`src/rtl/conv_pkg.sv`:
```
// Shared types and helpers for the streaming convolution datapath.
// Holds the control state encoding and the signed clamp used for products and sums.
package conv_pkg;

    typedef enum logic [1:0] {
        LOAD,
        COMPUTE,
        OUT
    } conv_state_t;

    localparam int SAT_W = 64;

    // Clamp a sign-extended value into the signed range of 'width' bits.
    function automatic logic signed [SAT_W-1:0] sat(input logic signed [SAT_W-1:0] val,
                                                    input int width);
        logic signed [SAT_W-1:0] hi;
        logic signed [SAT_W-1:0] lo;
        hi = (64'sd1 <<< (width - 1)) - 64'sd1;
        lo = -(64'sd1 <<< (width - 1));
        if (val > hi) return hi;
        if (val < lo) return lo;
        return val;
    endfunction

endpackage

```
`src/rtl/conv_stream_sat_if.sv`:
```
// Stream bundle for the convolver: x samples in, f coefficients in, y results out.
// The slave view belongs to the convolver; the master view belongs to its neighbours.
interface conv_stream_sat_if #(
    parameter int WIDTH = 20
);
    logic signed [WIDTH-1:0] s_data_in_x;
    logic                    s_valid_x;
    logic                    s_ready_x;
    logic signed [WIDTH-1:0] s_data_in_f;
    logic                    s_valid_f;
    logic                    s_ready_f;
    logic signed [WIDTH-1:0] m_data_out_y;
    logic                    m_valid_y;
    logic                    m_ready_y;

    modport slave (
        input  s_data_in_x, s_valid_x, s_data_in_f, s_valid_f, m_ready_y,
        output s_ready_x, s_ready_f, m_data_out_y, m_valid_y
    );

    modport master (
        output s_data_in_x, s_valid_x, s_data_in_f, s_valid_f, m_ready_y,
        input  s_ready_x, s_ready_f, m_data_out_y, m_valid_y
    );
endinterface

```
`src/rtl/conv_mac_sat.sv`:
```
// Saturating multiply-accumulate: registered clamped product, clamped running sum,
// and an optional ReLU applied only to the value presented at the output.
module conv_mac_sat
    import conv_pkg::*;
#(
    parameter int WIDTH = 20,
    parameter bit RELU  = 1'b1
) (
    input  logic                    clk,
    input  logic                    reset,
    input  logic                    clr,
    input  logic                    in_vld,
    input  logic signed [WIDTH-1:0] x,
    input  logic signed [WIDTH-1:0] f,
    output logic signed [WIDTH-1:0] y
);
    localparam int PW = 2 * WIDTH;
    localparam int SW = WIDTH + 1;

    logic signed [WIDTH-1:0] prod_q, prod_d;
    logic signed [WIDTH-1:0] acc_q, acc_d;
    logic                    prod_vld_q, prod_vld_d;
    logic signed [PW-1:0]    prod_full;
    logic signed [SW-1:0]    sum;

    always_comb begin
        prod_full  = PW'(x) * PW'(f);
        prod_d     = WIDTH'(sat(SAT_W'(prod_full), WIDTH));
        prod_vld_d = in_vld && !clr;
        sum        = SW'(acc_q) + SW'(prod_q);
        acc_d      = acc_q;
        if (clr) begin
            acc_d = '0;
        end else if (prod_vld_q) begin
            acc_d = WIDTH'(sat(SAT_W'(sum), WIDTH));
        end
    end

    always_ff @(posedge clk) begin
        if (reset) begin
            prod_q     <= '0;
            prod_vld_q <= 1'b0;
            acc_q      <= '0;
        end else begin
            prod_q     <= prod_d;
            prod_vld_q <= prod_vld_d;
            acc_q      <= acc_d;
        end
    end

    // Negative sums are only clamped here, so intermediate taps keep their sign.
    assign y = (RELU && acc_q[WIDTH-1]) ? '0 : acc_q;
endmodule

```
`src/rtl/memory.sv`:
```
// Single-port synchronous RAM: one address shared by write and read,
// read data registered and available the cycle after the address is presented.
module memory #(
    parameter int WIDTH = 20,
    parameter int DEPTH = 20,
    parameter int ADDR  = 5
) (
    input  logic             clk,
    input  logic             we,
    input  logic [ADDR-1:0]  addr,
    input  logic [WIDTH-1:0] wdata,
    output logic [WIDTH-1:0] rdata
);
    logic [WIDTH-1:0] mem_q [DEPTH];
    logic [WIDTH-1:0] rd_q;
    logic [WIDTH-1:0] rd_d;

    always_comb begin
        rd_d = mem_q[addr];
    end

    always_ff @(posedge clk) begin
        if (we) mem_q[addr] <= wdata;
        rd_q <= rd_d;
    end

    assign rdata = rd_q;
endmodule

```
`src/rtl/conv_stream_sat.sv`:
```
// 1-D streaming convolver: buffers one frame of x and f, then emits
// LENX-LENF+1 saturated dot products, one per handshake on the y stream.
module conv_stream_sat
    import conv_pkg::*;
#(
    parameter int WIDTH = 20,
    parameter int LENX  = 20,
    parameter int LENF  = 13,
    parameter bit RELU  = 1'b1,
    parameter int ADDRX = (LENX > 1) ? $clog2(LENX) : 1,
    parameter int ADDRF = (LENF > 1) ? $clog2(LENF) : 1
) (
    input logic             clk,
    input logic             reset,
    conv_stream_sat_if.slave bus
);
    localparam int XCW = ADDRX + 1;
    localparam int FCW = ADDRF + 1;
    localparam int CCW = $clog2(LENF + 3) + 1;
    localparam logic [XCW-1:0] LENX_C  = XCW'(LENX);
    localparam logic [FCW-1:0] LENF_C  = FCW'(LENF);
    localparam logic [XCW-1:0] LAST_I  = XCW'(LENX - LENF);
    localparam logic [CCW-1:0] TAPS    = CCW'(LENF);
    localparam logic [CCW-1:0] CYC_END = CCW'(LENF + 2);

    conv_state_t      state_q, state_d;
    logic [XCW-1:0]   wcnt_x_q, wcnt_x_d;
    logic [FCW-1:0]   wcnt_f_q, wcnt_f_d;
    logic [XCW-1:0]   idx_q, idx_d;
    logic [CCW-1:0]   cyc_q, cyc_d;
    logic             rd_vld_q, rd_vld_d;

    logic             ready_x, ready_f, we_x, we_f, loaded, rd_en, acc_clr;
    logic [ADDRX-1:0] addr_x;
    logic [ADDRF-1:0] addr_f;
    logic [WIDTH-1:0] rd_x, rd_f;
    logic signed [WIDTH-1:0] mac_y;

    // Readies are held low while reset is asserted, not only after it is sampled.
    always_comb begin
        ready_x = !reset && (state_q == LOAD) && (wcnt_x_q < LENX_C);
        ready_f = !reset && (state_q == LOAD) && (wcnt_f_q < LENF_C);
        we_x    = bus.s_valid_x && ready_x;
        we_f    = bus.s_valid_f && ready_f;
        loaded  = (wcnt_x_q == LENX_C) && (wcnt_f_q == LENF_C);
        rd_en   = (state_q == COMPUTE) && (cyc_q < TAPS);
        addr_x  = (state_q == LOAD) ? wcnt_x_q[ADDRX-1:0] : ADDRX'(idx_q + XCW'(cyc_q));
        addr_f  = (state_q == LOAD) ? wcnt_f_q[ADDRF-1:0] : ADDRF'(cyc_q);
    end

    // Each output takes LENF reads plus three pipeline stages before OUT.
    always_comb begin
        state_d  = state_q;
        wcnt_x_d = wcnt_x_q + XCW'(we_x);
        wcnt_f_d = wcnt_f_q + FCW'(we_f);
        idx_d    = idx_q;
        cyc_d    = cyc_q;
        rd_vld_d = rd_en;
        acc_clr  = 1'b0;
        case (state_q)
            LOAD: begin
                if (loaded) begin
                    state_d = COMPUTE;
                    idx_d   = '0;
                    cyc_d   = '0;
                    acc_clr = 1'b1;
                end
            end
            COMPUTE: begin
                if (cyc_q == CYC_END) state_d = OUT;
                else cyc_d = cyc_q + CCW'(1);
            end
            OUT: begin
                if (bus.m_ready_y) begin
                    if (idx_q == LAST_I) begin
                        state_d  = LOAD;
                        wcnt_x_d = '0;
                        wcnt_f_d = '0;
                    end else begin
                        state_d = COMPUTE;
                        idx_d   = idx_q + XCW'(1);
                        cyc_d   = '0;
                        acc_clr = 1'b1;
                    end
                end
            end
            default: state_d = LOAD;
        endcase
    end

    always_ff @(posedge clk) begin
        if (reset) begin
            state_q  <= LOAD;
            wcnt_x_q <= '0;
            wcnt_f_q <= '0;
            idx_q    <= '0;
            cyc_q    <= '0;
            rd_vld_q <= 1'b0;
        end else begin
            state_q  <= state_d;
            wcnt_x_q <= wcnt_x_d;
            wcnt_f_q <= wcnt_f_d;
            idx_q    <= idx_d;
            cyc_q    <= cyc_d;
            rd_vld_q <= rd_vld_d;
        end
    end

    memory #(.WIDTH(WIDTH), .DEPTH(LENX), .ADDR(ADDRX)) u_mem_x (
        .clk   (clk),
        .we    (we_x),
        .addr  (addr_x),
        .wdata (bus.s_data_in_x),
        .rdata (rd_x)
    );

    memory #(.WIDTH(WIDTH), .DEPTH(LENF), .ADDR(ADDRF)) u_mem_f (
        .clk   (clk),
        .we    (we_f),
        .addr  (addr_f),
        .wdata (bus.s_data_in_f),
        .rdata (rd_f)
    );

    conv_mac_sat #(.WIDTH(WIDTH), .RELU(RELU)) u_mac (
        .clk    (clk),
        .reset  (reset),
        .clr    (acc_clr),
        .in_vld (rd_vld_q),
        .x      (rd_x),
        .f      (rd_f),
        .y      (mac_y)
    );

    assign bus.s_ready_x    = ready_x;
    assign bus.s_ready_f    = ready_f;
    assign bus.m_valid_y    = (state_q == OUT);
    assign bus.m_data_out_y = (state_q == OUT) ? mac_y : '0;
endmodule

```
`src/flat_wrapper.sv`:
```
// flat-port wrapper written by rule: the top's interface ports become plain ports
module conv_stream_sat_flat import conv_pkg::*;
#(
    parameter int WIDTH = 20,
    parameter int LENX  = 20,
    parameter int LENF  = 13,
    parameter bit RELU  = 1'b1,
    parameter int ADDRX = (LENX > 1) ? $clog2(LENX) : 1,
    parameter int ADDRF = (LENF > 1) ? $clog2(LENF) : 1
)
  (clk, reset, bus_s_data_in_x, bus_s_valid_x, bus_s_data_in_f, bus_s_valid_f, bus_m_ready_y, bus_s_ready_x, bus_s_ready_f, bus_m_data_out_y, bus_m_valid_y);
  conv_stream_sat_if #(.WIDTH(WIDTH)) bus_i ();
  input logic clk;
  input logic reset;
  input wire logic [$bits(bus_i.s_data_in_x)-1:0] bus_s_data_in_x;
  input wire logic [$bits(bus_i.s_valid_x)-1:0] bus_s_valid_x;
  input wire logic [$bits(bus_i.s_data_in_f)-1:0] bus_s_data_in_f;
  input wire logic [$bits(bus_i.s_valid_f)-1:0] bus_s_valid_f;
  input wire logic [$bits(bus_i.m_ready_y)-1:0] bus_m_ready_y;
  output wire logic [$bits(bus_i.s_ready_x)-1:0] bus_s_ready_x;
  output wire logic [$bits(bus_i.s_ready_f)-1:0] bus_s_ready_f;
  output wire logic [$bits(bus_i.m_data_out_y)-1:0] bus_m_data_out_y;
  output wire logic [$bits(bus_i.m_valid_y)-1:0] bus_m_valid_y;
  assign bus_i.s_data_in_x = bus_s_data_in_x;
  assign bus_i.s_valid_x = bus_s_valid_x;
  assign bus_i.s_data_in_f = bus_s_data_in_f;
  assign bus_i.s_valid_f = bus_s_valid_f;
  assign bus_i.m_ready_y = bus_m_ready_y;
  assign bus_s_ready_x = bus_i.s_ready_x;
  assign bus_s_ready_f = bus_i.s_ready_f;
  assign bus_m_data_out_y = bus_i.m_data_out_y;
  assign bus_m_valid_y = bus_i.m_valid_y;
  conv_stream_sat #(.WIDTH(WIDTH), .LENX(LENX), .LENF(LENF), .RELU(RELU), .ADDRX(ADDRX), .ADDRF(ADDRF)) u_core (.clk(clk), .reset(reset), .bus(bus_i));
endmodule
```
`config.mk`:
```
export PLATFORM = ihp-sg13g2
export DESIGN_NAME = conv_stream_sat_flat
export DESIGN_NICKNAME = d
export VERILOG_FILES = /design/src/rtl/conv_pkg.sv /design/src/rtl/conv_stream_sat_if.sv /design/src/rtl/conv_mac_sat.sv /design/src/rtl/memory.sv /design/src/rtl/conv_stream_sat.sv /design/src/flat_wrapper.sv
export SDC_FILE = /design/constraint.sdc
export NUM_CORES = 2
export LEC_CHECK = 0
export BUFFER_PORTS_ARGS = -buffer_cell sg13g2_buf_2
export CORE_AREA = 25 25 475 478
export DETAILED_ROUTE_END_ITERATION = 10
export DIE_AREA = 0 0 500 503
export PLACE_DENSITY = 0.71
export SLEW_MARGIN = 20
export SYNTH_ARGS = -nofsm -noshare
export SYNTH_HDL_FRONTEND = slang
export SYNTH_SLANG_ARGS = --single-unit
export TNS_END_PERCENT = 20
```
`constraint.sdc`:
```
create_clock -name clk -period 4.35 [get_ports clk]
set_input_delay 0.2175 -clock clk [delete_from_list [all_inputs] [get_ports clk]]
set_output_delay 0.2175 -clock clk [all_outputs]
set_load 0.02 [all_outputs]
```
==> reports/qor.txt <==
Post-route ant nets = 0
Clock Latency Late Sink = 0.37 ns
Crit Reg-Reg Endpoint = u_core.u_mac.prod_q[7]
Diode count = 0
Outcome = finished with violations
CP top delay family = compound AO/OA/AOI/OAI gates
Drt wl/cell = 25.0 um
Antenna violations before repair = 1
Worst Path Arrival = 5.42 ns
Post-synthesis cell count = 6520
Crit-path max FO = 8
Slew Viols, Final = 0
XOR/XNOR Fraction of Synth Area = 12.0%
Row cnt = 119
Commonest non-fill, non-tap cell in the layout = buf_1
Port bufs = 66
Final setup violation count = 20
Htree depth = 4
DPL Wire Length = 172000 um
Critical path launch point type = flip-flop
Largest net degree at the start of global routing = 17
Synth unique cells = 43
Via density = 5.90
DIE AREA = 252000 um2
Longest Clk Path Bufs = 3
Final setup margin = -0.831 ns
Vias in the first global route = 51900
Pins over their fanout limit = 1
Flop2flop setup slack = -0.83 ns
WP data required = 4.59 ns
Seq/Total Area, Yosys = 35.1%
Cell depth of the worst hold path = 4
Nets = 8790
Worst Hold End = u_core.state_q[1]
Final min period = 5.18 ns
Commonest non-fill, non-tap cells in the layout = 1712 x buf_1, 766 x tiehi, 755 x dfrbpq_1, 703 x mux2_1, 699 x nand2_1
Fin Setup TNS = -16.03 ns
DR pass1 iterations = 5
Period utilization = 119%
Die Ht = 503 um
Ys flop type = dfrbpq_1
Delay of the slowest critical-path stage = 0.23 ns
Worst slew margin = 59.8%
CTS buffer count = 114
Final WL = 219000 um
Die W = 500 um
Layout Skew = 0.0255 ns
Residual DRC = 0
Iter 0 DRT Violations = 2797
Compound-Gate Fraction of Synth Area = 10.4%
CP max-delay cell = xnor2_1
Bufs and invs on worst path = 10
RSZ-0062 raised after global routing = yes
Largest family of logic cells by synthesized area = multiplexers
Layout cell share with drive strength beyond 1 = 6.78%
First-pass GRT wire length = 343000 um
CTS tree = built
Area delta synth->final = 20.5%
Min-delay worst type = input pin to flip-flop
Clock sink count = 766
Mux contribution to synthesized area = 18.4%
Worst-margin pin slew = 1.01 ns
Core Box Area = 202000 um2
Vias after detailed routing = 51700
Fmax = 0.193 GHz
Worst reg2reg path depth = 39
Well Taps = 0
Total track usage = 11.0%
GR Overflow Total = 0
Synthesized area per cell = 16.4 um2
Synth Warn # = 1
#FFs+latches synth = 766
R2R Path Start = u_core.u_mem_f.rdata[7]
Crit path kind = flip-flop to flip-flop
Initial Utilization = 52.8%
Post-synthesis simple-gate area fraction = 16.2%
Clk pin slew, worst setup/hold paths = 0.03 ns
I/O Pins = 68
Final Hold Viols = 0
Routability cong. = 0.474
Most used cell along the critical path = o21ai_1
HP Start = bus_m_ready_y
Post-Syn Area = 107000 um2
Clk root buf = buf_16
Failing checks = max-fanout violations, negative setup slack
Max_cap viols = 0
Hold WS = 0.0973 ns
Crit path capture type = flip-flop
-- worst max path at each step --
stage	slack (ns)	to	depth (start not counted)	startpoint
global placement	-0.88	u_core.u_mac.prod_q[15]	38	u_core.u_mem_x.rdata[0]
detailed placement	-1.04	u_core.u_mac.prod_q[14]	39	u_core.u_mem_x.rdata[0]
floorplan	-0.05	u_core.u_mac.prod_q[10]	35	u_core.u_mem_x.rdata[5]
CTS	-0.70	u_core.u_mac.prod_q[17]	36	u_core.u_mem_f.rdata[11]
global route	-1.27	u_core.u_mac.prod_q[5]	37	u_core.u_mem_f.rdata[7]
finish	-0.83	u_core.u_mac.prod_q[7]	39	u_core.u_mem_f.rdata[7]
-- repair_timing --
item | 4_1_cts | 5_1_grt
setup endpoints to repair | 20 | 40
hold buffers | 23 | 0
resized for setup | 62 | 27
cloned | 0 | 0
setup buffers | 77 | 15
hold endpoints to repair | 94 | 0
pin swaps | 115 | 66
-- layer usage --
metal | global-route usage [%] | part of all wire [%] | up-vias | wire length [um]
Metal5 | 0 | 0.0023 | - | 5
Metal4 | 0.607 | 4.7 | 4 | 10200
Metal1 | - | - | 26800 | -
Metal2 | 27.8 | 54 | 23500 | 118000
Metal3 | 16.8 | 42 | 1322 | 91100
-- Yosys cell counts, drive strengths merged (99+ instances only) --
| cell type | n | area share [%] |
|---|---|---|
| a21o | 117 | 1.4 |
| inv | 99 | 0.51 |
| mux2 | 703 | 12 |
| nand2 | 720 | 4.9 |
| nand3 | 133 | 1.1 |
| buf | 759 | 7.3 |
| a21oi | 371 | 3.2 |
| nand2b | 112 | 0.96 |
| mux4 | 180 | 6.4 |
| dfrbpq | 766 | 35 |
| nor2 | 309 | 2.1 |
| xnor2 | 671 | 9.1 |
| nor3 | 106 | 0.92 |
| o21ai | 450 | 3.8 |
| or2 | 100 | 0.85 |
| nand4 | 123 | 1.3 |
| xor2 | 215 | 2.9 |
| and2 | 141 | 1.2 |
| a22oi | 130 | 1.3 |
-- layout make-up --
| class | instances | area [um2] |
|---|---|---|
| Clock buffer | 131 | 5940 |
| Fill cell | 9975 | 73500 |
| Inverter | 99 | 543 |
| Multi-Input combinational cell | 4894 | 61100 |
| Sequential cell | 766 | 37500 |
| Tie cell | 767 | 5570 |
| Timing Repair Buffer | 2103 | 17900 |
-- per-stage QoR --
step | worst slack [ns] | utilization [%] | instances | instance area, um2
after global routing | -1.27 | 63.6 | 8760 | 129000
after global placement | -0.876 | 60.0 | 8515 | 121000
after floorplan | -0.0458 | - | 7285 | 112000
after detailed placement | -1.04 | 60.0 | 8516 | 121000
final | -0.831 | 63.6 | 8760 | 129000
after CTS | -0.705 | 63.5 | 8745 | 128000
-- tightest hold or removal path: stages --
cell	delay, ns
buf_2	0.07
inv_1	0.04
a21oi_1	0.07
nor2_1	0.03
-- sequential cells by signal (all words and copies together), names as in the netlist --
signal	flops
u_core.u_mem_x.mem_q	400
u_core.u_mem_f.mem_q	260
u_core.u_mac.acc_q	20
u_core.u_mac.prod_q	20
u_core.u_mem_f.rdata	20
u_core.u_mem_x.rdata	20
u_core.idx_q	6
u_core.wcnt_x_q	6
u_core.cyc_q	5
u_core.wcnt_f_q	5
u_core.state_q	2
u_core.rd_vld_q	1
u_core.u_mac.prod_vld_q	1
-- cell families after synthesis --
kind of cell / after synthesis
other: 2
and+or+nand+nor: 2010
DFF: 766
AOI/OAI and AO/OA: 1115
xor gates and xnor gates: 886
buffers and inverters: 858
muxes: 883
Power is not shown: default switching activity piles up to over one toggle a cycle in this logic, so the estimate is an artifact.
